File: src/rtl/srio_xfer_seq.sv
// Doorbell + NWRITE transfer sequencer for an SRIO logical layer.
// Moore FSM: every output is registered and decoded from the next state.
module srio_xfer_seq #(
  parameter int unsigned GAP_CYCLES     = 3,
  parameter int unsigned TIMEOUT_CYCLES = 4096
) (
  input  logic       log_clk,
  input  logic       log_rst_n,
  input  logic       start_in,
  input  logic [7:0] xfer_count_in,
  input  logic       abort_in,
  input  logic       link_initialized_in,
  input  logic       rapidIO_ready_in,
  input  logic       nwr_ready_in,
  input  logic       nwr_done_ack_in,
  output logic       self_check_o,
  output logic       nwr_req_o,
  output logic       busy_o,
  output logic       done_o,
  output logic       error_o,
  output logic [1:0] err_code_o,
  output logic [7:0] rounds_done_o
);

  typedef enum logic [2:0] {
    StIdle, StDbReq, StDbWait, StGap, StNwrReq, StNwrWait, StDone, StErr
  } state_e;

  localparam logic [7:0]  GapLast  = 8'(GAP_CYCLES - 1);
  localparam logic [15:0] WdogLast = 16'(TIMEOUT_CYCLES - 1);

  state_e      state_q, state_d;
  logic        ret_nwr_q, ret_nwr_d;  // GAP exit target: 1 = NWR_REQ, 0 = DB_REQ
  logic [7:0]  gap_q, gap_d;
  logic [15:0] wdog_q, wdog_d;
  logic [7:0]  target_q, target_d;
  logic [7:0]  rounds_d;
  logic        error_d;
  logic [1:0]  code_d;

  always_comb begin
    state_d   = state_q;
    ret_nwr_d = ret_nwr_q;
    gap_d     = gap_q;
    wdog_d    = wdog_q;
    target_d  = target_q;
    rounds_d  = rounds_done_o;
    error_d   = error_o;
    code_d    = err_code_o;

    unique case (state_q)
      StIdle: begin
        if (start_in && link_initialized_in) begin
          target_d = xfer_count_in;
          rounds_d = 8'd0;
          error_d  = 1'b0;
          code_d   = 2'b00;
          state_d  = (xfer_count_in == 8'd0) ? StDone : StDbReq;
        end
      end
      StDbReq: begin
        wdog_d  = 16'd0;
        state_d = StDbWait;
      end
      StDbWait: begin
        if (rapidIO_ready_in && nwr_ready_in) begin
          gap_d     = 8'd0;
          ret_nwr_d = 1'b1;
          state_d   = StGap;
        end else if (wdog_q == WdogLast) begin
          error_d = 1'b1;
          code_d  = 2'b01;
          state_d = StErr;
        end else begin
          wdog_d = wdog_q + 16'd1;
        end
      end
      StGap: begin
        if (gap_q == GapLast) begin
          state_d = ret_nwr_q ? StNwrReq : StDbReq;
        end else begin
          gap_d = gap_q + 8'd1;
        end
      end
      StNwrReq: begin
        wdog_d  = 16'd0;
        state_d = StNwrWait;
      end
      StNwrWait: begin
        if (nwr_done_ack_in && rapidIO_ready_in) begin
          rounds_d = rounds_done_o + 8'd1;
          if (rounds_done_o + 8'd1 == target_q) begin
            state_d = StDone;
          end else begin
            gap_d     = 8'd0;
            ret_nwr_d = 1'b0;
            state_d   = StGap;
          end
        end else if (wdog_q == WdogLast) begin
          error_d = 1'b1;
          code_d  = 2'b10;
          state_d = StErr;
        end else begin
          wdog_d = wdog_q + 16'd1;
        end
      end
      StDone:  state_d = StIdle;
      StErr:   state_d = StIdle;
      default: state_d = StIdle;
    endcase

    // Link loss overrides any same-cycle completion or timeout.
    if (!link_initialized_in &&
        (state_q inside {StDbReq, StDbWait, StGap, StNwrReq, StNwrWait})) begin
      rounds_d = rounds_done_o;
      error_d  = 1'b1;
      code_d   = 2'b11;
      state_d  = StErr;
    end

    // Abort wins over everything and leaves status untouched.
    if (abort_in && (state_q != StIdle)) begin
      rounds_d = rounds_done_o;
      error_d  = error_o;
      code_d   = err_code_o;
      state_d  = StIdle;
    end
  end

  always_ff @(posedge log_clk) begin
    if (!log_rst_n) begin
      state_q       <= StIdle;
      ret_nwr_q     <= 1'b0;
      gap_q         <= 8'd0;
      wdog_q        <= 16'd0;
      target_q      <= 8'd0;
      self_check_o  <= 1'b0;
      nwr_req_o     <= 1'b0;
      busy_o        <= 1'b0;
      done_o        <= 1'b0;
      error_o       <= 1'b0;
      err_code_o    <= 2'b00;
      rounds_done_o <= 8'd0;
    end else begin
      state_q       <= state_d;
      ret_nwr_q     <= ret_nwr_d;
      gap_q         <= gap_d;
      wdog_q        <= wdog_d;
      target_q      <= target_d;
      self_check_o  <= (state_d == StDbReq);
      nwr_req_o     <= (state_d == StNwrReq);
      busy_o        <= (state_d != StIdle);
      done_o        <= (state_d == StDone);
      error_o       <= error_d;
      err_code_o    <= code_d;
      rounds_done_o <= rounds_d;
    end
  end

endmodule

File: config.mk
export PLATFORM = asap7
export DESIGN_NAME = srio_xfer_seq
export DESIGN_NICKNAME = d
export VERILOG_FILES = /design/src/rtl/srio_xfer_seq.sv
export SDC_FILE = /design/constraint.sdc
export NUM_CORES = 1
export LEC_CHECK = 0
export BUFFER_PORTS_ARGS = -buffer_cell BUFx2_ASAP7_75t_R
export CAP_MARGIN = 40
export CORE_MARGIN = 1
export CORE_UTILIZATION = 60
export CORNER = TC
export DETAILED_ROUTE_END_ITERATION = 7
export MAX_ROUTING_LAYER = M5
export PLACE_DENSITY = 0.82
export RECOVER_POWER = 25
export REMOVE_ABC_BUFFERS = 1
export SKIP_CTS_REPAIR_TIMING = 1
export SLEW_MARGIN = 20
export SYNTH_ARGS = -nofsm -noshare
export SYNTH_HDL_FRONTEND = slang
export SYNTH_SLANG_ARGS = --single-unit
File: constraint.sdc
# times in ps, capacitances in fF
create_clock -name log_clk -period 400 [get_ports log_clk]
set_clock_uncertainty 20 [all_clocks]
set_input_delay 20 -clock log_clk [delete_from_list [all_inputs] [get_ports log_clk]]
set_output_delay 20 -clock log_clk [all_outputs]
set_load 0.5 [all_outputs]
==> results by group, run 1 <==
Cells and area
  – N_diodes: 0
  – Non-Filler Instances: 476
  – Fillers: 402
  – Design area: 50.8 µm²
  – Layout Nets: 429
  – Share of cells above drive strength 1: 0.415
  – Layout area overhead: 13.3%

Synth
  – #FFs+latches synth: 51
  – Simple-gate share of the synthesized area: 0.309
  – Mapped cell area: 44.8 µm²
  – Share of the synthesized area in the top cell type: 0.332
  – Yosys Warn Count: 1
  – Syn Area/Cell: 0.124 µm²
  – Register area share after synthesis: 0.332
  – Library cells used by synthesis: 32
  – Most common cell in the netlist: DFFHQNx1
  – Post-synthesis compound-gate area fraction: 0.222
  – Dominant cell type by area after synthesis: DFFHQNx1
  – Synth top area cells: DFFHQNx1 33%, OA211x2 7.0%, AND2x2 5.7%, NAND2x1 4.9%, AND4x1 4.3%
  – Cell count after synthesis: 361
  – Top FF cell, synth: DFFHQNx1
  – Post-synthesis xor/xnor area fraction: 0.0575
  – Ys async rst share: 0
  – Adder-Cell Fraction of Synth Area: 0
  – Top cells by count, synth: 51 x DFFHQNx1, 41 x INVx1, 29 x AND2x2, 27 x OA211x2, 25 x NAND2x1
  – Main combinational cell family by area after synthesis: simple AND/OR/NAND/NOR gates

Placed design
  – Cell Count Post-Placement: 441
  – Gp weighted congestion: 0.672
  – HPWL Detailed: 592 µm
  – Area after DPL: 47.9 µm²
  – IO Port Bufs: 30

Detailed routing
  – Drt total wl: 807 µm
  – Routed length on M2: 330 µm
  – DRT Pass-1 Iters: 3
  – Via count: 3350
  – DRC violations left: 0
  – Routed len/inst: 1.70 µm
  – Drt via density: 7.04
  – DR WL M4: 64 µm
  – Antenna Nets Post-Route: 0
  – Initial drt markers: 56
  – M3 WL: 399 µm

STA
  – Endpoints failing setup: 0
  – Tmin final: 380 ps
  – Worst slew pin tran: 94.5 ps
  – Hold WS: 2.38 ps
  – Final TNS setup: 0 ps
  – Max Freq: 2630 MHz
  – Count of final hold-check violations: 0
  – Max-Slew Margin vs Limit: 0.705
  – RSZ-0062 raised after global routing: no
  – Tcrit/Tclk final: 0.950
  – Final Max Tran Viols: 0

Setup path
  – WS Path Type: reg2reg
  – Number of cells on the critical path: 7
  – CP max-delay cell: DFFHQNx1
  – Reg2reg start: state_q[2]
  – Cell repeated most along the worst path: AND2x2
  – Crit path max fanout: 13
  – Critical Path RT: 427 ps
  – Reg2reg setup slack: 20 ps
  – Critical Path AT: 408 ps
  – Critical R2R Capture: wdog_q[7]
  – R2R depth: 7
  – Top Family by Delay on Critical Path: simple AND/OR/NAND/NOR gates
  – Worst setup SP type: flip-flop
  – Worst path bufs/invs: 1
  – Crit path launch: state_q[2]
  – Critical path endpoint category: flip-flop
  – Crit-path cells: INVx1 > OR3x1 > AND2x2 > OA31x2 > OR4x1 > XOR2x2 > AND2x2
  – CP Capture Point: wdog_q[7]
  – Crit path largest cell delay: 87 ps

Floorplan
  – Core Region: 71.9 µm²
  – Die width: 10.6 µm
  – Die height: 10.6 µm
  – Initial core utilization: 0.624
  – Die area: 113 µm²
  – I/O Pins: 31
  – Row count: 31

CTS
  – CTS max path bufs: 2
  – Worst-skew pair later-pin latency: 60 ps
  – TritonCTS Sinks: 51
  – H-tree levels: 2
  – Worst-path clk slew: 47 ps
  – TritonCTS Buffers: 5
  – Root buffer cell: BUFx2
  – CTS tree: built

Global route
  – Largest net degree at the start of global routing: 26
  – Vias in the first global route: 2975
  – Total GRT Usage: 0.112
  – Gr ovfl total: 0
  – Global-route wire length before repair: 1290 µm

Power
  – PD cells: 10200 nW/µm²
  – Peak VDD IR: 0.00306 V
  – Leakage power figure: 48.0 nW

Min path
  – Hold WC Path Type: in2reg

Job
  – Max-Cap Viols: 0

Status
  – Status: finished, final reports clean
==> through the flow <==
| step | total power [mW] | setup slack (ps) | utilization |
|---|---|---|---|
| floorplan | 0.384 | 25.6 | - |
| finish | 0.519 | 19.9 | 0.707 |
| detailed placement | 0.422 | 25.4 | 0.666 |
| global placement | 0.420 | 34.0 | 0.666 |
| CTS | 0.512 | 21.5 | 0.680 |
| global route | 0.533 | 10.9 | 0.707 |
==> per-layer routing <==
layer / global-route usage / vias to the layer above / part of all wire
M1: - / 1376 / -
M2: 0.202 / 1791 / 0.41
M3: 0.174 / 164 / 0.49
M4: 0.0227 / 19 / 0.079
M5: 0.0165 / 0 / 0.015
M6: - / 0 / 0
M7: - / - / 0
==> flip-flops by register name (all words and copies together), names as in the netlist <==
signal         flops
target_q           8
busy_o             1
state_q            3
wdog_q            16
ret_nwr_q          1
error_o            1
rounds_done_o      8
err_code_o         2
done_o             1
nwr_req_o          1
self_check_o       1
gap_q              8
==> kinds of logic after synthesis <==
family | count (synthesis)
xor+xnor | 16
buf+inv | 62
simple gates | 146
compound gates | 86
flops | 51
==> worst min-delay path by stage <==
stage / from / end / slack [ps] / cells after the start
2_1_floorplan: log_rst_n / error_o / 2 / 1
3_3_place_gp: xfer_count_in[1] / target_q[1] / 37 / 2
3_5_place_dp: xfer_count_in[2] / target_q[2] / 37 / 2
4_1_cts: xfer_count_in[2] / target_q[2] / -35 / 2
5_1_grt: xfer_count_in[7] / target_q[7] / 0.2 / 4
6_report: xfer_count_in[7] / target_q[7] / 2 / 4
==> cell usage in the layout, fill, tap and decap left out <==
| master | Yosys | layout |
|---|---|---|
| OR5x1 | 2 | 2 |
| NOR3x1 | 3 | 3 |
| AOI21x1 | 7 | 7 |
| AND4x1 | 19 | 19 |
| NAND2x1 | 25 | 25 |
| INVx1 | 41 | 41 |
| OA221x2 | 1 | 1 |
| OR3x1 | 21 | 21 |
| DFFHQNx1 | 51 | 51 |
| AO32x1 | 2 | 2 |
| NOR2x1 | 5 | 5 |
| AO221x1 | 5 | 5 |
| AND2x2 | 29 | 29 |
| BUFx2 | 16 | 66 |
| OR4x1 | 9 | 9 |
| AND3x1 | 16 | 16 |
| XOR2x2 | 8 | 8 |
| OR2x2 | 8 | 8 |
| OA21x2 | 15 | 15 |
| BUFx4f | 0 | 2 |
| AND3x2 | 1 | 1 |
| XNOR2x1 | 1 | 1 |
| BUFx3 | 2 | 5 |
| OA211x2 | 27 | 27 |
| OA31x2 | 1 | 1 |
| AOI221x1 | 2 | 2 |
| OR2x6 | 1 | 1 |
| BUFx24 | 0 | 1 |
| OAI21x1 | 13 | 13 |
| NAND3x1 | 2 | 2 |
| AND5x1 | 5 | 5 |
| XNOR2x2 | 7 | 7 |
| AO21x1 | 13 | 13 |
==> cell type report <==
cell class	instances	area (µm²)	share of cell area
Clock buffer	8	1.04	0.0204
Inverter	41	1.79	0.0353
Multi-Input combinational cell	248	26.4	0.520
Sequential cell	51	14.9	0.293
Tap cell	62	1.81	0.0356
Timing Repair Buffer	66	4.88	0.0962
==> worst register-to-register path, delay by kind of cell (launching register included) <==
family | cells | stage delay (ps)
simple gates | 4 | 156
flops | 1 | 87
compound gates | 1 | 44
xor+xnor | 1 | 38
buf+inv | 1 | 26
==> power by group <==
part | internal, mW | leakage, nW | switching, mW
Sequential | 0.185 | 11.3 | 0.0178
Clock | 0.0466 | 1.33 | 0.0494
Combinational | 0.110 | 35.5 | 0.110
(Power assumes the default switching activity.)
==> run 2: changes to the inputs <==
--- a/config.mk
+++ b/config.mk
@@ -10,9 +10,10 @@
 export CORE_MARGIN = 1
 export CORE_UTILIZATION = 60
 export CORNER = TC
+export CTS_BUF_LIST = BUFx16f_ASAP7_75t_R
 export DETAILED_ROUTE_END_ITERATION = 7
 export MAX_ROUTING_LAYER = M5
-export PLACE_DENSITY = 0.82
+export PLACE_DENSITY_LB_ADDON = 0.2
 export RECOVER_POWER = 25
 export REMOVE_ABC_BUFFERS = 1
 export SKIP_CTS_REPAIR_TIMING = 1
==> results by group, run 2 (synthesized netlist as in run 1, its figures left out) <==
CTS
  – H-tree levels: 2 (unchanged)
  – Worst-path clk slew: 12 ps (-35 ps)
  – CTS tree: built
  – Root buffer cell: BUFx16f
  – TritonCTS Buffers: 5 (unchanged)
  – TritonCTS Sinks: 51 (unchanged)
  – CTS max path bufs: 2 (unchanged)
  – Worst-skew pair later-pin latency: 42 ps (-18 ps)

Cells and area
  – Biggest register: wdog_q
  – Commonest non-fill, non-tap cell in the layout: DFFHQNx1
  – Layout Nets: 410 (-4.4%)
  – Largest register FFs: 16 (unchanged)
  – Commonest non-fill, non-tap cells in the layout: 51 x DFFHQNx1, 42 x BUFx2, 41 x INVx1, 29 x AND2x2, 27 x OA211x2
  – Layout area overhead: 11.9%
  – Fillers: 377 (-6.2%)
  – N_diodes: 0 (unchanged)
  – Share of cells above drive strength 1: 0.387 (-0.0281)
  – Non-Filler Instances: 457 (-4.0%)

Floorplan
  – Die height: 10.6 µm (unchanged)
  – Core Region: 71.9 µm² (unchanged)
  – I/O Pins: 31 (unchanged)
  – Die width: 10.6 µm (unchanged)
  – Row count: 31 (unchanged)
  – Initial core utilization: 0.624 (unchanged)
  – Die area: 113 µm² (unchanged)

Detailed routing
  – Routed len/inst: 1.78 µm (+5.2%)
  – Drt total wl: 815 µm (+0.99%)
  – Antenna Nets Post-Route: 0 (unchanged)
  – Initial drt markers: 68 (+21%)
  – DRC violations left: 0 (unchanged)
  – Via count: 3279 (-2.1%)
  – Drt via density: 7.18 (+2.0%)
  – DRT Pass-1 Iters: 4 (+1)

STA
  – Worst slew pin tran: 95.1 ps (+0.573 ps)
  – Max-Slew Margin vs Limit: 0.703 (-0.00179)
  – Endpoints failing setup: 0 (unchanged)
  – RSZ-0062 raised after global routing: no
  – Final Max Tran Viols: 0 (unchanged)
  – Tmin final: 379 ps (-0.930 ps)
  – Count of final hold-check violations: 0 (unchanged)
  – Max Freq: 2640 MHz (+0.25%)
  – Final TNS setup: 0 ps (unchanged)
  – Tcrit/Tclk final: 0.948 (-0.00233)

Setup path
  – WS Path Type: reg2reg
  – Crit path max fanout: 13 (unchanged)
  – Crit path launch: state_q[2]
  – Critical path endpoint category: flip-flop
  – Worst setup SP type: flip-flop
  – Critical Path AT: 389 ps (-18 ps)
  – Critical Path RT: 410 ps (-18 ps)
  – Reg2reg start: state_q[2]

Job
  – Max-Cap Viols: 0 (unchanged)

Global route
  – Vias in the first global route: 3064 (+3.0%)
  – Total GRT Usage: 0.116 (+0.00451)
  – Largest net degree at the start of global routing: 28 (+7.7%)
  – Gr ovfl total: 0 (unchanged)
  – Global-route wire length before repair: 1340 µm (+3.9%)

Placed design
  – IO Port Bufs: 30 (unchanged)
  – Gp weighted congestion: 0.665 (-1.0%)
  – Cell Count Post-Placement: 442 (+0.23%)
  – HPWL Detailed: 600 µm (+1.3%)

Power
  – Peak VDD IR: 0.00447 V (+46%)
  – Leakage power figure: 48.0 nW (-0.11%)
  – PD cells: 11300 nW/µm² (+11%)

Status
  – Status: finished, final reports clean

Min path
  – Hold WC Path Type: in2reg
  – Hold Crit Start: start_in
run 2: layout make-up:
class / instances / area [µm²] / share of cell area
inverters: 41 / 1.79 / 0.0357
repair buffers: 47 / 3.50 / 0.0697
multi-input cells: 248 / 26.4 / 0.526
flip-flops and latches: 51 / 14.9 / 0.296
clock buffers: 5 / 1.60 / 0.0320
well taps: 62 / 1.81 / 0.0360
clock inverters: 3 / 0.190 / 0.00378
run 2: worst max-delay path: stages, from the launching register on:
cell	delay [ps]
DFFHQNx1	72
INVx1	35
OR3x1	47
AND2x2	37
OA31x2	43
OR4x1	54
XOR2x2	38
AND2x2	19
run 2: stage by stage:
step / utilization / instance area, µm² / setup slack (ps) / power (mW) / hold WS, ps
CTS: 0.692 / 49.7 / 25.2 / 0.568 / -7.75
global placement: 0.667 / 47.9 / 29.4 / 0.421 / 37.0
detailed placement: 0.667 / 47.9 / 22.0 / 0.424 / 37.2
floorplan: - / 43.1 / 25.6 / 0.384 / 1.85
finish: 0.698 / 50.2 / 20.9 / 0.569 / 2.60
global route: 0.698 / 50.2 / 13.1 / 0.585 / 2.83
run 2: worst paths after layout:
check | end | slack (ps) | cells past startpoint
setup reg to reg | wdog_q[3] | 21 | 7
setup / recovery | wdog_q[3] | 21 | 7
hold / removal | error_o | 3 | 3
hold reg to reg | wdog_q[2] | 50 | 2
run 2: routing by layer:
layer | vias up | global-route usage | wire length [µm]
M2 | 1752 | 0.204 | 317
M1 | 1339 | - | -
M7 | - | - | 0
M4 | 23 | 0.0227 | 64
M3 | 165 | 0.186 | 419
M5 | 0 | 0.0188 | 13
M6 | 0 | - | 0
run 2: power by group:
| part | internal [mW] | switching [mW] | leakage [nW] |
|---|---|---|---|
| Sequential | 0.188 | 0.0162 | 11.3 |
| Combinational | 0.106 | 0.111 | 34.0 |
| Clock | 0.0887 | 0.0580 | 2.74 |
==> run 3: changes to the inputs <==
--- a/config.mk
+++ b/config.mk
@@ -7,7 +7,7 @@
 export LEC_CHECK = 0
 export BUFFER_PORTS_ARGS = -buffer_cell BUFx2_ASAP7_75t_R
 export CAP_MARGIN = 40
-export CORE_MARGIN = 1
+export CORE_MARGIN = 3
 export CORE_UTILIZATION = 60
 export CORNER = TC
 export CTS_BUF_LIST = BUFx16f_ASAP7_75t_R
==> results by group, run 3 (synthesized netlist as in run 1, its figures left out) <==
Setup path
  – Critical path endpoint category: flip-flop
  – Crit-path cells: INVx1 > OR3x1 > AND2x2 > OA31x2 > OR4x1 > XOR2x2 > AND2x2
  – Crit path max fanout: 13 (unchanged)
  – Worst path bufs/invs: 1 (unchanged)
  – Critical Path AT: 386 ps (-3 ps)
  – Reg2reg start: state_q[2]
  – Crit path launch: state_q[2]
  – Cell repeated most along the worst path: AND2x2
  – CP max-delay cell: DFFHQNx1
  – Top Family by Delay on Critical Path: simple AND/OR/NAND/NOR gates
  – Crit path largest cell delay: 79 ps (+7 ps)
  – WS Path Type: reg2reg
  – Critical Path RT: 411 ps (about the same)
  – Worst setup SP type: flip-flop

Cells and area
  – Non-Filler Instances: 457 (unchanged)
  – Largest register FFs: 16 (unchanged)
  – N_diodes: 0 (unchanged)
  – Design area: 50.4 µm² (+0.55%)
  – Layout Nets: 410 (unchanged)
  – Layout area overhead: 12.5%
  – Biggest register: wdog_q
  – Commonest non-fill, non-tap cells in the layout: 51 x DFFHQNx1, 42 x BUFx2, 41 x INVx1, 29 x AND2x2, 27 x OA211x2
  – Commonest non-fill, non-tap cell in the layout: DFFHQNx1
  – Share of cells above drive strength 1: 0.387 (unchanged)

Floorplan
  – Initial core utilization: 0.624 (unchanged)
  – Die height: 14.6 µm (+38%)
  – Die width: 14.6 µm (+38%)
  – Row count: 31 (unchanged)
  – I/O Pins: 31 (unchanged)
  – Core Region: 71.9 µm² (unchanged)
  – Die area: 214 µm² (+89%)

Min path
  – Hold WC Path Type: in2reg
  – Hold Crit Start: start_in

Placed design
  – Area after DPL: 47.9 µm² (unchanged)
  – Pre-CTS setup slack: 24.9 ps (+2.93 ps)
  – Cell Count Post-Placement: 442 (unchanged)
  – IO Port Bufs: 30 (unchanged)
  – HPWL Detailed: 648 µm (+8.1%)
  – Gp weighted congestion: 0.640 (-3.7%)

Global route
  – Gr ovfl total: 0 (unchanged)
  – M2 Use GR: 0.111 (-0.0931)
  – M3 Use GR: 0.0922 (-0.0941)
  – Vias in the first global route: 2933 (-4.3%)
  – Busiest grt layer: M2
  – Total GRT Usage: 0.0620 (-0.0542)
  – Largest net degree at the start of global routing: 28 (unchanged)
  – Global-route wire length before repair: 1380 µm (+3.2%)
  – Global-route M4 utilization: 0.0210 (-0.00169)

Detailed routing
  – Via count: 3259 (-0.61%)
  – Antenna Nets Post-Route: 0 (unchanged)
  – DRC violations left: 0 (unchanged)
  – Drt via density: 7.13 (-0.61%)
  – Drt total wl: 864 µm (+6.0%)
  – DRT Pass-1 Iters: 4 (unchanged)
  – Initial drt markers: 113 (+66%)
  – Routed len/inst: 1.89 µm (+6.0%)

STA
  – Final TNS setup: 0 ps (unchanged)
  – Max Freq: 2660 MHz (+0.93%)
  – Tcrit/Tclk final: 0.939 (-0.00877)
  – Count of final hold-check violations: 0 (unchanged)
  – Max-Slew Margin vs Limit: 0.699 (-0.00414)
  – Worst slew pin tran: 96.4 ps (+1.33 ps)
  – Tmin final: 376 ps (-3.51 ps)
  – Endpoints failing setup: 0 (unchanged)
  – RSZ-0062 raised after global routing: no
  – Final Max Tran Viols: 0 (unchanged)
  – Post-route setup slack: 24.4 ps (+3.51 ps)

CTS
  – H-tree levels: 2 (unchanged)
  – CTS tree: built
  – Root buffer cell: BUFx16f
  – CTS max path bufs: 2 (unchanged)
  – TritonCTS Sinks: 51 (unchanged)
  – Worst-skew pair later-pin latency: 42 ps (about the same)
  – Worst-path clk slew: 15 ps (+3 ps)
  – TritonCTS Buffers: 5 (unchanged)

Power
  – PD cells: 11600 nW/µm² (+2.7%)
  – Leakage power figure: 48.5 nW (+1.0%)
  – Peak VDD IR: 0.00462 V (+3.4%)

Job
  – Max-Cap Viols: 0 (unchanged)

Status
  – Status: finished, final reports clean
[run 3: changes by cell type in the layout (fill, tap and decap cells not counted), sizes merged]
cell | before | now
BUF | 52 | 53
INV | 44 | 43
[run 3: area by class of cell]
type                    instances  area, µm²
clock buffers                   6       1.92
clock inverters                 2      0.146
fillers                       384       21.4
inverters                      41       1.79
multi-input cells             248       26.4
flip-flops and latches         51       14.9
well taps                      62       1.81
repair buffers                 47       3.50
[run 3: power breakdown]
group	internal, mW	switching, mW	total, mW
sequential	0.188	0.0168	0.205
clock	0.105	0.0601	0.166
combinational	0.106	0.110	0.216
[run 3: worst min-delay path: stages]
cell,delay [ps]
BUFx2,16
NAND3x1,19
AND3x1,22
[run 3: metrics by stage]
stage               total power [mW]   util  hold WS (ps)
floorplan                      0.384      -          1.85
global placement               0.422  0.667          37.0
detailed placement             0.424  0.667          37.3
CTS                            0.587  0.696         -8.60
global route                   0.605  0.702          5.44
finish                         0.587  0.702          3.29
[run 3: worst paths after layout]
check	slack [ps]	cells after the start	end
worst max register to register	24	7	wdog_q[3]
worst min-delay path	3	3	error_o
worst min register to register	48	2	wdog_q[4]
worst max-delay path	24	7	wdog_q[3]
[run 3: per-layer routing]
layer,routed length [µm],share of wire
M6,0,0
M7,0,0
M5,10,0.012
M3,421,0.49
M2,346,0.40
M4,84,0.097
